--- config.mk ---
export PLATFORM = ihp-sg13g2
export DESIGN_NAME = dcm_lock_ctrl
export DESIGN_NICKNAME = d
export VERILOG_FILES = /design/src/rtl/dcm_lock_ctrl_pkg.sv /design/src/rtl/lock_sync.sv /design/src/rtl/dcm_lock_ctrl.sv
export SDC_FILE = /design/constraint.sdc
export NUM_CORES = 1
export LEC_CHECK = 0
export ABC_AREA = 1
export BUFFER_PORTS_ARGS = -buffer_cell sg13g2_buf_2
export CELL_PAD_IN_SITES_DETAIL_PLACEMENT = 0
export CELL_PAD_IN_SITES_GLOBAL_PLACEMENT = 1
export CORE_MARGIN = 22
export CORE_UTILIZATION = 45
export DETAILED_ROUTE_END_ITERATION = 8
export HOLD_SLACK_MARGIN = 0.02
export PLACE_DENSITY = 0.89
export SYNTH_ARGS = -nofsm -noshare
export SYNTH_HDL_FRONTEND = slang
export SYNTH_HIERARCHICAL = 1
export SYNTH_SLANG_ARGS = --single-unit
--- constraint.sdc ---
create_clock -name CLKIN_IN -period 3.4 [get_ports CLKIN_IN]
set_clock_uncertainty 0.1 [all_clocks]
set_input_delay 0.51 -clock CLKIN_IN [delete_from_list [all_inputs] [get_ports CLKIN_IN]]
set_output_delay 0.51 -clock CLKIN_IN [all_outputs]
set_load 0.03 [all_outputs]
--- src/rtl/dcm_lock_ctrl_pkg.sv ---
// State encodings, saturation constant and elaboration helpers shared by the
// DCM lock controller.
package dcm_lock_ctrl_pkg;

    typedef enum logic [2:0] {
        ST_RESET     = 3'd0,
        ST_WAIT_LOCK = 3'd1,
        ST_STABLE    = 3'd2,
        ST_RUN       = 3'd3,
        ST_FAIL      = 3'd4
    } state_t;

    localparam logic [7:0] LOSS_CNT_SAT = 8'd255;

    function automatic int maxOf3(input int a, input int b, input int c);
        int m;
        m = (a > b) ? a : b;
        return (m > c) ? m : c;
    endfunction

endpackage

--- src/rtl/lock_sync.sv ---
// Two-flop synchronizer for a single asynchronous status bit, with a
// synchronous active-high reset that clears both stages.
module lock_sync (
    input  logic i_clk,
    input  logic i_rst,
    input  logic i_async,
    output logic o_sync
);

    logic r_meta;
    logic r_sync;

    always_ff @(posedge i_clk) begin
        if (i_rst) begin
            r_meta <= 1'b0;
            r_sync <= 1'b0;
        end else begin
            r_meta <= i_async;
            r_sync <= r_meta;
        end
    end

    assign o_sync = r_sync;

endmodule

--- src/rtl/dcm_lock_ctrl.sv ---
// Sequences the DCM_SP reset, waits for stable lock before releasing the
// system reset, retries on timeout or lock loss, and latches a terminal failure.
module dcm_lock_ctrl
    import dcm_lock_ctrl_pkg::*;
#(
    parameter int RST_CYCLES    = 4,
    parameter int LOCK_TIMEOUT  = 65535,
    parameter int STABLE_CYCLES = 1024,
    parameter int MAX_RETRY     = 3
) (
    input  logic       CLKIN_IN,
    input  logic       RST_IN,
    input  logic       LOCKED_IN,
    output logic       DCM_RST_OUT,
    output logic       SYS_RST_OUT,
    output logic       READY_OUT,
    output logic       FAIL_OUT,
    output logic [3:0] RETRY_CNT_OUT,
    output logic [7:0] LOSS_CNT_OUT
);

    localparam int TIMER_W = $clog2(maxOf3(RST_CYCLES, LOCK_TIMEOUT, STABLE_CYCLES) + 1);

    localparam logic [TIMER_W-1:0] RST_TERM    = TIMER_W'(RST_CYCLES - 1);
    localparam logic [TIMER_W-1:0] LOCK_TERM   = TIMER_W'(LOCK_TIMEOUT - 1);
    localparam logic [TIMER_W-1:0] STABLE_TERM = TIMER_W'(STABLE_CYCLES - 1);
    localparam logic [3:0]         RETRY_LIMIT = 4'(MAX_RETRY);

    state_t               r_state;
    state_t               w_next;
    logic                 w_failure;
    logic                 w_lk_s;
    logic [TIMER_W-1:0]   r_timer;
    logic [3:0]           r_retry;
    logic [7:0]           r_loss;

    lock_sync u_lock_sync (
        .i_clk   (CLKIN_IN),
        .i_rst   (RST_IN),
        .i_async (LOCKED_IN),
        .o_sync  (w_lk_s)
    );

    always_ff @(posedge CLKIN_IN) begin
        if (RST_IN) begin
            r_state <= ST_RESET;
        end else begin
            r_state <= w_next;
        end
    end

    // Lock beats timeout in WAIT_LOCK; loss beats terminal count in STABLE.
    always_comb begin
        w_next    = r_state;
        w_failure = 1'b0;
        case (r_state)
            ST_RESET: begin
                if (r_timer == RST_TERM) begin
                    w_next = ST_WAIT_LOCK;
                end
            end
            ST_WAIT_LOCK: begin
                if (w_lk_s) begin
                    w_next = ST_STABLE;
                end else if (r_timer == LOCK_TERM) begin
                    w_failure = 1'b1;
                end
            end
            ST_STABLE: begin
                if (!w_lk_s) begin
                    w_failure = 1'b1;
                end else if (r_timer == STABLE_TERM) begin
                    w_next = ST_RUN;
                end
            end
            ST_RUN: begin
                if (!w_lk_s) begin
                    w_next = ST_RESET;
                end
            end
            ST_FAIL: begin
                w_next = ST_FAIL;
            end
            default: begin
                w_next = ST_RESET;
            end
        endcase
        if (w_failure) begin
            w_next = (r_retry == RETRY_LIMIT) ? ST_FAIL : ST_RESET;
        end
    end

    always_comb begin
        DCM_RST_OUT = 1'b0;
        SYS_RST_OUT = 1'b1;
        READY_OUT   = 1'b0;
        FAIL_OUT    = 1'b0;
        case (r_state)
            ST_RESET: begin
                DCM_RST_OUT = 1'b1;
            end
            ST_RUN: begin
                SYS_RST_OUT = 1'b0;
                READY_OUT   = 1'b1;
            end
            ST_FAIL: begin
                DCM_RST_OUT = 1'b1;
                FAIL_OUT    = 1'b1;
            end
            default: begin
                DCM_RST_OUT = 1'b0;
            end
        endcase
    end

    // Timer is held at zero in RUN and FAIL, so it can only count toward a terminal value.
    always_ff @(posedge CLKIN_IN) begin
        if (RST_IN) begin
            r_timer <= '0;
            r_retry <= 4'd0;
            r_loss  <= 8'd0;
        end else begin
            if ((w_next != r_state) || (r_state == ST_RUN) || (r_state == ST_FAIL)) begin
                r_timer <= '0;
            end else begin
                r_timer <= r_timer + 1'b1;
            end

            if ((r_state == ST_STABLE) && (w_next == ST_RUN)) begin
                r_retry <= 4'd0;
            end else if (w_failure && (w_next == ST_RESET)) begin
                r_retry <= r_retry + 4'd1;
            end

            if ((r_state == ST_RUN) && (w_next == ST_RESET) && (r_loss != LOSS_CNT_SAT)) begin
                r_loss <= r_loss + 8'd1;
            end
        end
    end

    assign RETRY_CNT_OUT = r_retry;
    assign LOSS_CNT_OUT  = r_loss;

endmodule
# [Word-level counts from Yosys, hierarchy flattened]
# Index checks and enable logic that the tools add are counted.
[totals] word_cells=47 inputBits=3 out_inout_bits=16 ff_bits=33
[op_classes] n_reduce_logical=11 n_mux=16 addsub=3 eq_ne=11
[op_table] operator="3-bit two-way mux" count=7
[op_table] operator="16-bit by 1-bit adder with 16-bit output, second input constant" count=1
[op_table] operator="16-bit by 10-bit == test with 1-bit output, second input constant" count=1
[op_table] operator="16-bit == test, second input constant" count=1
[op_table] operator="16-bit by 2-bit == test with 1-bit output, second input constant" count=1
[op_table] operator="3-bit one-hot mux with 5 select lines" count=1
[op_table] operator="3-bit by 2-bit == test with 1-bit output, second input constant" count=3
[op_table] operator="8-bit by 1-bit adder with 8-bit output, second input constant" count=1
[op_table] operator="8-bit inequality test, second input constant" count=1
[op_table] operator="1-bit two-way mux" count=7
[op_table] operator="3-bit zero test" count=2
[op_table] operator="2-bit OR reduction" count=3
[op_table] operator="4-bit by 1-bit adder with 4-bit output, second input constant" count=1
[op_table] operator="4-bit by 2-bit == test with 1-bit output, second input constant" count=1
[op_table] operator="1-bit logical AND" count=4
[op_table] operator="3-bit by 1-bit == test with 1-bit output, second input constant" count=1
[op_table] operator="3-bit == test, second input constant" count=1
[op_table] operator="3-bit inequality test" count=1
[op_table] operator="1-bit logical OR" count=2
[op_table] operator="1-bit one-hot mux with 2 select lines" count=1

# [Longest topological paths before layout]
# Gate-level depths: netlist of run 1.
[depth] word_depth=9 ltp_mapped=12 ltp_nobuf=12

# [By module]
# The synthesis of run 1 kept the hierarchy.
[by_module_without_submodules] module="dcm_lock_ctrl" seq_area_each_um2=1518.7 instances=1 area_per_inst_um2=3282.2 cells_per_inst=222
[by_module_without_submodules] module="lock_sync" seq_area_each_um2=98.0 instances=1 area_per_inst_um2=141.5 cells_per_inst=7

# [Worst setup path after synthesis of run 1]
# No wires, ideal clock.
[synth_path] path_kind="reg2reg" startpoint="reg r_state[0]" endpoint="reg r_loss[1] (netlist: LOSS_CNT_OUT[1])" arrival_ns=1.294 slack_ns=1.885 stages_incl_launch_ff=13 period_less_slack_ns=1.515 path_buffers=0 required_time_ns=3.179 setup_ns=0.121 cell_sequence="dfrbpq_1 inv_4 nor2_2 inv_1 nor2_1 inv_1 nor2_1 inv_1 a21oi_2 inv_2 nor2b_1 nor2_1 nor2_1"
[synth_via] elab_chain_len=7 word_cells_on_any_way=16 classes_between="eq/ne: 4; mux: 8; reduce/logical: 4"
[synth_lines] item="start: declaration" line="dcm_lock_ctrl.sv:29" source="state_t r_state;"
[synth_lines] item="start signal: assignment" line="dcm_lock_ctrl.sv:48" source="r_state <= w_next;"
[synth_lines] item="3-bit two-way mux" line="dcm_lock_ctrl.sv:72" source="end else if (r_timer == STABLE_TERM) begin"
[synth_lines] item="3-bit two-way mux" line="dcm_lock_ctrl.sv:70" source="if (!w_lk_s) begin"
[synth_lines] item="3-bit one-hot mux with 5 select lines" line="dcm_lock_ctrl.sv:56" source="case (r_state)"
[synth_lines] item="3-bit two-way mux" line="dcm_lock_ctrl.sv:88" source="if (w_failure) begin"
[synth_lines] item="3-bit zero test" line="dcm_lock_ctrl.sv:135" source="if ((r_state == ST_RUN) && (w_next == ST_RESET) && (r_loss != LOSS_CNT_SAT)) begin"
[synth_lines] item="1-bit logical AND * (2 in a row)" line="dcm_lock_ctrl.sv:135"
[synth_lines] item="end signal: assignment" line="dcm_lock_ctrl.sv:136" source="r_loss <= r_loss + 8'd1;"
[synth_lines] item="end: declaration" line="dcm_lock_ctrl.sv:35" source="logic [7:0] r_loss;"
# Every way passes the cells marked *; elsewhere a longest branch is shown, timed or not.
# A chain may end at the register's enable or synchronous reset.

# [Worst setup path after layout of run 1]
[layout_path] startpoint="reg r_timer[0]" endpoint="reg r_timer[6]"
[layout_via] elab_chain_len=9 word_cells_on_any_way=16 classes_between="add/sub: 1; eq/ne: 4; mux: 8; reduce/logical: 3"
[layout_lines] item="start: declaration" line="dcm_lock_ctrl.sv:33" source="logic [TIMER_W-1:0] r_timer;"
[layout_lines] item="start signal: assignment" line="dcm_lock_ctrl.sv:126" source="r_timer <= r_timer + 1'b1;"
[layout_lines] item="16-bit by 10-bit == test with 1-bit output / 16-bit == test (equally long branches)" line="dcm_lock_ctrl.sv:72, dcm_lock_ctrl.sv:65"
[layout_lines] item="3-bit two-way mux / 1-bit two-way mux (equally long branches)" line="dcm_lock_ctrl.sv:72, dcm_lock_ctrl.sv:65"
[layout_lines] item="3-bit two-way mux / 1-bit two-way mux (equally long branches)" line="dcm_lock_ctrl.sv:70, dcm_lock_ctrl.sv:63"
[layout_lines] item="3-bit one-hot mux with 5 select lines / 1-bit one-hot mux with 2 select lines (equally long branches)" line="dcm_lock_ctrl.sv:56"
[layout_lines] item="3-bit two-way mux" line="dcm_lock_ctrl.sv:88"
[layout_lines] item="3-bit inequality test" line="dcm_lock_ctrl.sv:123" source="if ((w_next != r_state) || (r_state == ST_RUN) || (r_state == ST_FAIL)) begin"
[layout_lines] item="1-bit logical OR (2 in a row)" line="dcm_lock_ctrl.sv:123"
[layout_lines] item="2-bit OR reduction (no source line)"
# Several ways; a longest one is shown, not always the timed one.

==> metrics.cfg, run 1 <==
[timing]
rsz0062_at_grt = false
finalSetupViolCount = 0
fin_crit_sh_pct = 49.9
tns_ps = 0
relSlewSlack_pct = 90.5
finalMaxSlewViolations = 0
tightest_slew_ps = 238
report.final.hold_viol_count = 0
period_minus_slack_ps = 1700
fmax_ghz = 0.590
drv_fanout = 0

[synth]
syn_avg_cell_area_um2 = 15.0
synthSimpleGateAreaFrac_pct = 33.4
syn_inst = 229
syn_area_um2 = 3420
synth_comb_area_leader = simple AND/OR/NAND/NOR gates
yosys_warnings = 4
synth_flop_cell = dfrbpq_1
synth_area_leaders = dfrbpq_1 (47%), nand2_1 (9.1%), xnor2_1 (6.8%), nor2_1 (5.9%), nor3_2 (4.8%)
synth_top_area_share_pct = 47.2
synth-seq-cells = 33
synth-xor-area-share_pct = 7.63
ys_seq_area_share_pct = 47.2
netlist-cell-type-count = 28
yosysTopAreaCell = dfrbpq_1
synth_compound_area_share_pct = 4.98
synth_mux_area_share_pct = 0

[worst_hold_path]
hp-class = reg -> reg
min_to = u_lock_sync/o_sync$_SDFF_PP0_
holdPathStages = 2
hp-start = u_lock_sync/r_meta$_SDFF_PP0_

[critical_path]
r2r_end = r_timer[6]$_SDFF_PP0_
reg2reg_from = r_timer[0]$_SDFF_PP0_
cpLargestDelayFamily = simple AND/OR/NAND/NOR gates
arrival_ps = 1700
critPathLaunchType = flop
endpoint_kind = flop
slowest_stage = dfrbpq_1
critPathKind = reg -> reg
required_ps = 3400
slowest_delay_ps = 240
r2r_cells = 11
cp.buffers_inverters = 2
cp_max_fo = 8
reg2reg_slack_ps = 1700
worstPathCellList = nand2_2 > nor2_2 > nand2_2 > nor2_2 > nand2_1 > nand3_1 > nand3_1 > nand2_2 > buf_1 > buf_1 > nor3_1
crit_top_cell = nand2_2

[drt]
vias = 1435
drt-wirelength-per-cell_um = 17.3
via_per_inst = 4.85
metal2_length_um = 2870
drc = 0
first_iter_violations = 63
first_pass_iters = 4
antenna_left = 0
routed_wl_um = 5130
wl_metal3_um = 2230
wl_metal4_um = 26

[cts]
cts_max_path_buffers = 2
clk_latency_ps = 220
cts.sinks = 33
post-cts-setup-buffers = 0
cts_hold_buffers = 0
htreeDepth = 3
cts_root_buffer = buf_4
clkTransAtPathRegs_ps = 40
numCtsBuffers = 9
cts_tree = done
ctsResizeCount = 0

[global_routing]
grt_pass1_vias = 1489
antenna_found_initial = 0
grt_max_degree = 9
grtUsageTotal_pct = 4.35
gr-total-overflow = 0
grt_pass1_wl_um = 8290

[cells_and_area]
nets = 294
drive_above_1_share_pct = 17.9
fin_area_um2 = 3960
antenna_cells = 0
areaGrowthSynthToFinish_pct = 15.7

[place]
io_buffers = 18
place_area_um2 = 3790
place_congestion = 0.502
dp_hpwl_um = 4060

[pwr]
p_leak_nw = 215
total_power_mw = 0.820
irDropWorstVdd_mv = 0.971
p_per_area_nw_per_um2 = 207

[floorplanning]
rows = 22
taps = 0
initial_core_util_pct = 47.4
dieHeight_um = 131
core_area_um2 = 7220
fp.dieArea_um2 = 17200
die_x_um = 131
pin_count = 19

[outcome]
status = finished, final reports clean

[flow_run]
cap_viol_max_count = 0

==> state kept, by name, summed over array words and instances, names as in the netlist <==
name	cells
LOSS_CNT_OUT	8
r_timer	16
RETRY_CNT_OUT	4
u_lock_sync/o_sync	1
r_state	3
u_lock_sync/r_meta	1
==> area by class of cell <==
cell class	instances	area (um2)
inverters	28	163
flip-flops and latches	33	1620
tie cells	33	240
clock inverters	7	38.1
clock buffers	9	131
repair buffers	23	200
multi-input cells	163	1570
fillers	424	3260
==> worst max-delay path by stage <==
stage                                   end  slack (ps)  cells after the start                   from
2_1_floorplan  LOSS_CNT_OUT[1]$_SDFFE_PP0P_        1890                     12  r_state[0]$_SDFF_PP0_
3_3_place_gp          r_timer[6]$_SDFF_PP0_        1760                      8                 RST_IN
3_5_place_dp          r_timer[3]$_SDFF_PP0_        1690                      8                 RST_IN
4_1_cts               r_timer[3]$_SDFF_PP0_        1700                     10  r_timer[0]$_SDFF_PP0_
5_1_grt               r_timer[3]$_SDFF_PP0_        1530                     11  r_timer[0]$_SDFF_PP0_
6_report              r_timer[6]$_SDFF_PP0_        1700                     11  r_timer[0]$_SDFF_PP0_
==> stage by stage <==
stage	instances	hold WS, ps	setup slack [ps]	utilization [%]
6_report	296	151	1700	54.8
5_1_grt	296	159	1530	54.8
4_1_cts	296	153	1700	54.8
3_5_place_dp	280	147	1690	52.5
3_3_place_gp	280	146	1760	52.5
2_1_floorplan	260	140	1890	-
==> logic make-up (layout without fill, tap and decap cells) <==
logic type             Yosys count  after routing
other                            2             33
XOR/XNOR                        18             18
AO/OA/AOI/OAI                   17             17
AND/OR/NAND/NOR                128            128
flip-flops                      33             33
buffers and inverters           31             67
==> worst min-delay path: cells and delay by family, from the launching register on <==
| kind | cells | cell delay, ps |
|---|---|---|
| flops | 1 | 180 |
| buf+inv | 1 | 30 |
| simple gates | 1 | 20 |
==> Yosys cell counts (2+ instances only) <==
| cell type | instances |
|---|---|
| nor2b_1 | 7 |
| nand3_1 | 5 |
| nor2_1 | 28 |
| nand2_1 | 43 |
| inv_1 | 24 |
| buf_8 | 2 |
| nor2_2 | 5 |
| xnor2_1 | 16 |
| inv_2 | 3 |
| a21oi_1 | 12 |
| nand2_2 | 4 |
| tiehi | 2 |
| dfrbpq_1 | 33 |
| nand4_1 | 4 |
| a21oi_2 | 2 |
| xor2_1 | 2 |
| o21ai_1 | 2 |
| nor3_2 | 10 |
| nor3_1 | 12 |
| nand2b_1 | 5 |
==> metal layers <==
| layer | part of all wire [%] | track usage, % |
|---|---|---|
| Metal4 | 0.51 | 0 |
| Metal2 | 56 | 11.0 |
| Metal5 | 0 | 0 |
| Metal3 | 44 | 6.86 |
==> power by group <==
group,internal [mW],switching (mW),total (mW)
logic,0.0219,0.0450,0.0669
registers,0.544,0.00929,0.553
clock network,0.103,0.0969,0.200
total,0.669,0.151,0.820
==> placed cells by master, fill, tap and decap left out, types with 7 or more instances in the layout <==
| master | n |
|---|---|
| a21oi_1 | 12 |
| buf_2 | 18 |
| buf_4 | 9 |
| dfrbpq_1 | 33 |
| inv_1 | 31 |
| nand2_1 | 43 |
| nor2_1 | 28 |
| nor2b_1 | 7 |
| nor3_1 | 12 |
| nor3_2 | 10 |
| tiehi | 33 |
| xnor2_1 | 16 |
No activity file was read; power rests on OpenSTA's default activity.
==> run 2: changes to the inputs <==
Settings changed: CORE_UTILIZATION 45 to 42, PLACE_DENSITY 0.89 to 0.87.
Clock period 3.4 ns to 1.4 ns, I/O delays scaled along.
==> metrics.cfg, run 2 (same netlist as run 1, synthesis figures left out) <==
[global_routing]
antenna_found_initial = 0
grt_pass1_vias = 1564
gr-total-overflow = 0
grtUsageTotal_pct = 4.55
grt_max_degree = 9
grt_pass1_wl_um = 8990

[timing]
tightest_slew_ps = 186
rsz0062_at_grt = false
setup_slack_ps = 110
finalSetupViolCount = 0
fin_crit_sh_pct = 92.1
report.final.hold_viol_count = 0
drv_fanout = 0
fmax_ghz = 0.775
relSlewSlack_pct = 92.6
period_minus_slack_ps = 1290
finalMaxSlewViolations = 0

[drt]
first_iter_violations = 79
antenna_left = 0
metal2_length_um = 3010
first_pass_iters = 4
wl_metal4_um = 139
via_per_inst = 5.10
highest_layer = Metal4
wl_metal3_um = 2310
drt-wirelength-per-cell_um = 17.2
vias = 1616
drc = 0
routed_wl_um = 5470

[cells_and_area]
nets = 315
fin_util_pct = 54.3
antenna_cells = 0
areaGrowthSynthToFinish_pct = 23.8
fillers = 463
final_cell_mix = nand2_1 (40), tiehi (33), inv_1 (30), dfrbpq_1 (28), nor2_1 (24)
largest-register = r_timer
layout_commonest_cell = nand2_1
drive_above_1_share_pct = 23.0
largest_register_ffs = 16

[worst_hold_path]
hp-start = RST_IN
holdPathStages = 2
hp-class = in -> reg
min_to = u_lock_sync/r_meta$_SDFF_PP0_

[pwr]
irDropWorstVdd_mv = 3.82
p_per_area_nw_per_um2 = 490
p_leak_nw = 236
total_power_mw = 2.08

[cts]
cts_max_path_buffers = 2
clk_latency_ps = 220
numCtsBuffers = 9
cts_tree = done
cts.sinks = 33
cts_root_buffer = buf_4
htreeDepth = 3
clkTransAtPathRegs_ps = 40

[critical_path]
r2r_cells = 10
endpoint_kind = flop
arrival_ps = 1300
reg2reg_from = r_timer[10]$_SDFF_PP0_
critPathKind = reg -> reg
required_ps = 1410
cp_max_fo = 8
critPathLaunchType = flop
reg2reg_slack_ps = 110
r2r_end = r_timer[1]$_SDFF_PP0_

[floorplanning]
dieHeight_um = 134
core_area_um2 = 7800
die_x_um = 134
taps = 0
rows = 23
fp.dieArea_um2 = 18000
initial_core_util_pct = 43.9
pin_count = 19

[place]
post-place-ws_ps = -24.5
io_buffers = 18
place_congestion = 0.481
dp_hpwl_um = 4090

[outcome]
status = finished, final reports clean

[flow_run]
cap_viol_max_count = 0

-- run 2: cell count changes in the layout (fill, tap and decap cells not counted), sizes merged --
cell	previous run	this run
dlygate4sd3	0	1
buf	32	52
-- run 2: power by group --
part | internal, mW | switching, mW
Combinational | 0.104 | 0.128
Clock | 0.250 | 0.251
Sequential | 1.33 | 0.0190
Total | 1.68 | 0.398
-- run 2: area by class of cell --
class,instances,area [um2],area share (%)
repair buffers,44,426,10.1
clock buffers,9,131,3.08
flip-flops and latches,33,1630,38.3
multi-input cells,163,1610,38.1
inverters,28,165,3.89
clock inverters,7,38.1,0.899
tie cells,33,240,5.65
-- run 2: how the worst max path moves through the flow --
stage,slack [ps],from,end
2_1_floorplan,70,r_state[0]$_SDFF_PP0_,r_timer[6]$_SDFF_PP0_
3_3_place_gp,-7,r_timer[0]$_SDFF_PP0_,r_timer[15]$_SDFF_PP0_
3_5_place_dp,-20,r_timer[0]$_SDFF_PP0_,r_timer[15]$_SDFF_PP0_
4_1_cts,30,r_timer[0]$_SDFF_PP0_,r_timer[6]$_SDFF_PP0_
5_1_grt,5,r_timer[3]$_SDFF_PP0_,r_timer[1]$_SDFF_PP0_
6_report,110,r_timer[10]$_SDFF_PP0_,r_timer[1]$_SDFF_PP0_
-- run 2: through the flow --
stage | cell area [um2] | std cells | hold WS (ps) | setup TNS (ps)
final | 4240 | 317 | 50.9 | 0
after global routing | 4240 | 317 | 30.5 | 0
after detailed placement | 3910 | 287 | 144 | -24.5
after CTS | 4100 | 304 | 39.5 | 0
after global placement | 3910 | 287 | 141 | -7.09
after floorplan | 3650 | 260 | 140 | 0
-- run 2: metal layers --
metal / global-route usage (%) / vias up
Metal1: - / 893
Metal2: 11.9 / 700
Metal3: 6.90 / 23
Metal4: 0 / 0
Metal5: 0 / -
-- run 2: timing repair --
action / 4_1_cts / 5_1_grt
endpoints found under the setup margin: 1 / 22
hold endpoints to repair: 1 / 0
pin swaps: 0 / 8
hold buffers: 1 / 0
gates resized for setup: 1 / 14
setup buffers: 0 / 13
-- run 2: critical path: stages, from the launching register on --
cell and delay (ps):
dfrbpq_1 220, nand2_2 90, nor2_1 60, nor2b_1 110, nand2_1 80, nand2_1 70
nand2_2 70, buf_1 90, a21oi_2 130, buf_8 130, nor3_1 40
==> run 3: changes to the inputs <==
Settings changed: CELL_PAD_IN_SITES_DETAIL_PLACEMENT 0 to 1, CELL_PAD_IN_SITES_GLOBAL_PLACEMENT 1 to 2, CORE_UTILIZATION 42 to 35.
==> metrics.cfg, run 3 (same netlist as run 1, synthesis figures left out) <==
[pwr]
pwr-share-comb_pct = 10.3
clkPwrFrac_pct = 24.1
p_sw_share_pct = 19.3
total_power_mw = 2.06
irDropWorstVdd_mv = 2.91
p_per_area_nw_per_um2 = 490
intPower_mw = 1.66
power_frac_seq_pct = 65.6
p_leak_nw = 300
p_sw_mw = 0.396

[cells_and_area]
areaGrowthSynthToFinish_pct = 22.8
largest-register = r_timer
nets = 311
layout_commonest_cell = nand2_1
largest_register_ffs = 16
final_cell_mix = nand2_1 (37), tiehi (33), inv_1 (30), dfrbpq_1 (27), nor2_1 (25)
fin_util_pct = 45.2
fillers = 694
antenna_cells = 0
drive_above_1_share_pct = 24.6

[floorplanning]
core_area_um2 = 9300
pin_count = 19
fp.dieArea_um2 = 20400
initial_core_util_pct = 36.8
rows = 25
dieHeight_um = 143
taps = 0
die_x_um = 143

[global_routing]
grt_pass1_wl_um = 9480
grtUsageTotal_pct = 4.30
grt_max_degree = 9
grt_pass1_vias = 1681
antenna_found_initial = 0
gr-total-overflow = 0

[timing]
tightest_slew_ps = 199
drv_fanout = 0
period_minus_slack_ps = 1290
fin_crit_sh_pct = 92.1
report.final.hold_viol_count = 0
setup_slack_ps = 111
finalMaxSlewViolations = 0
fmax_ghz = 0.776
relSlewSlack_pct = 92.1
finalSetupViolCount = 0

[critical_path]
critPathKind = reg -> reg
r2r_cells = 11
required_ps = 1390
worstPathCellList = nor2b_1 > nand2_1 > nor2_1 > nand2_1 > nand2_1 > nand2_2 > buf_4 > buf_1 > nor2b_1 > nor2_1 > nor3_1
endpoint_kind = flop
crit_path_end = RETRY_CNT_OUT[3]$_SDFFE_PP0P_
critPathLaunchType = flop
cp_max_fo = 3
reg2reg_slack_ps = 110
crit_top_cell = nand2_1
slowest_delay_ps = 210
slowest_stage = dfrbpq_2
arrival_ps = 1280
crit_start = r_timer[1]$_SDFF_PP0_
reg2reg_from = r_timer[1]$_SDFF_PP0_
r2r_end = RETRY_CNT_OUT[3]$_SDFFE_PP0P_

[cts]
cts.sinks = 33
cts_max_path_buffers = 2
numCtsBuffers = 9
clkTransAtPathRegs_ps = 40
cts_root_buffer = buf_4
htreeDepth = 3
clk_latency_ps = 220
cts_tree = done

[place]
place_congestion = 0.478
dp_hpwl_um = 4710
post-place-ws_ps = 39.3
io_buffers = 18

[drt]
first_iter_violations = 50
routed_wl_um = 6040
vias = 1540
drt-wirelength-per-cell_um = 19.3
drc = 0
first_pass_iters = 4
via_per_inst = 4.92
antenna_left = 0

[worst_hold_path]
hp-start = RST_IN
hp-class = in -> reg

[flow_run]
cap_viol_max_count = 0

[outcome]
status = finished, final reports clean

run 3: cell types whose count changed in the layout (fill, tap and decap cells not counted), sizes merged:
cell	previous run	this run
buf	52	48
run 3: area by class of cell:
cell class / instances / area [um2] / share of cell area (%)
Clock buffer: 9 / 131 / 3.11
Inverter: 28 / 165 / 3.93
Clock inverter: 7 / 38.1 / 0.906
Tie cell: 33 / 240 / 5.70
Sequential cell: 33 / 1630 / 38.7
Timing Repair Buffer: 40 / 388 / 9.24
Multi-Input combinational cell: 163 / 1610 / 38.4
run 3: worst max-delay path, delay by kind of cell (launching register included):
family | cells | cell delay (ps)
buf+inv | 2 | 160
flops | 1 | 210
simple gates | 9 | 700
run 3: how the worst min path moves through the flow:
stage          slack (ps)  cells past startpoint                             to
4_1_cts                60                      2          r_state[2]$_SDFF_PP0_
2_1_floorplan         140                      2  u_lock_sync/o_sync$_SDFF_PP0_
3_5_place_dp          150                      2  u_lock_sync/o_sync$_SDFF_PP0_
5_1_grt                50                      2          r_state[2]$_SDFF_PP0_
6_report               70                      2          r_state[2]$_SDFF_PP0_
3_3_place_gp          140                      2  u_lock_sync/o_sync$_SDFF_PP0_
run 3: repair_timing:
item	in CTS	in global routing
hold buffers	1	0
endpoints found under the hold margin	1	0
endpoints found under the setup margin	0	22
setup buffers	0	8
resized for setup	0	17
run 3: routing by layer:
layer / GRT usage, % / up-vias / share of wire [%] / wire length [um]
Metal1: - / 879 / - / -
Metal2: 10.6 / 657 / 57 / 3420
Metal3: 7.06 / 4 / 43 / 2600
Metal4: 0 / 0 / 0.17 / 10
Metal5: 0 / - / 0 / 0
run 3: power groups by stage:
stage          sequential [mW]  combinational [mW]  clock, mW
4_1_cts                   1.34               0.206      0.516
3_3_place_gp              1.36               0.197          0
2_1_floorplan             1.36               0.144          0
6_report                  1.35               0.213      0.495
3_5_place_dp              1.36               0.203          0
5_1_grt                   1.35               0.236      0.552
run 3: per-stage QoR:
| stage | hold WS (ps) | TNS (ps) | instances | instance area [um2] |
|---|---|---|---|---|
| final | 67.3 | 0 | 313 | 4200 |
| after global routing | 51.6 | -101 | 313 | 4200 |
| after detailed placement | 150 | 0 | 288 | 3900 |
| after global placement | 145 | 0 | 288 | 3900 |
| after CTS | 59.9 | 0 | 305 | 4090 |
| after floorplan | 140 | 0 | 260 | 3650 |
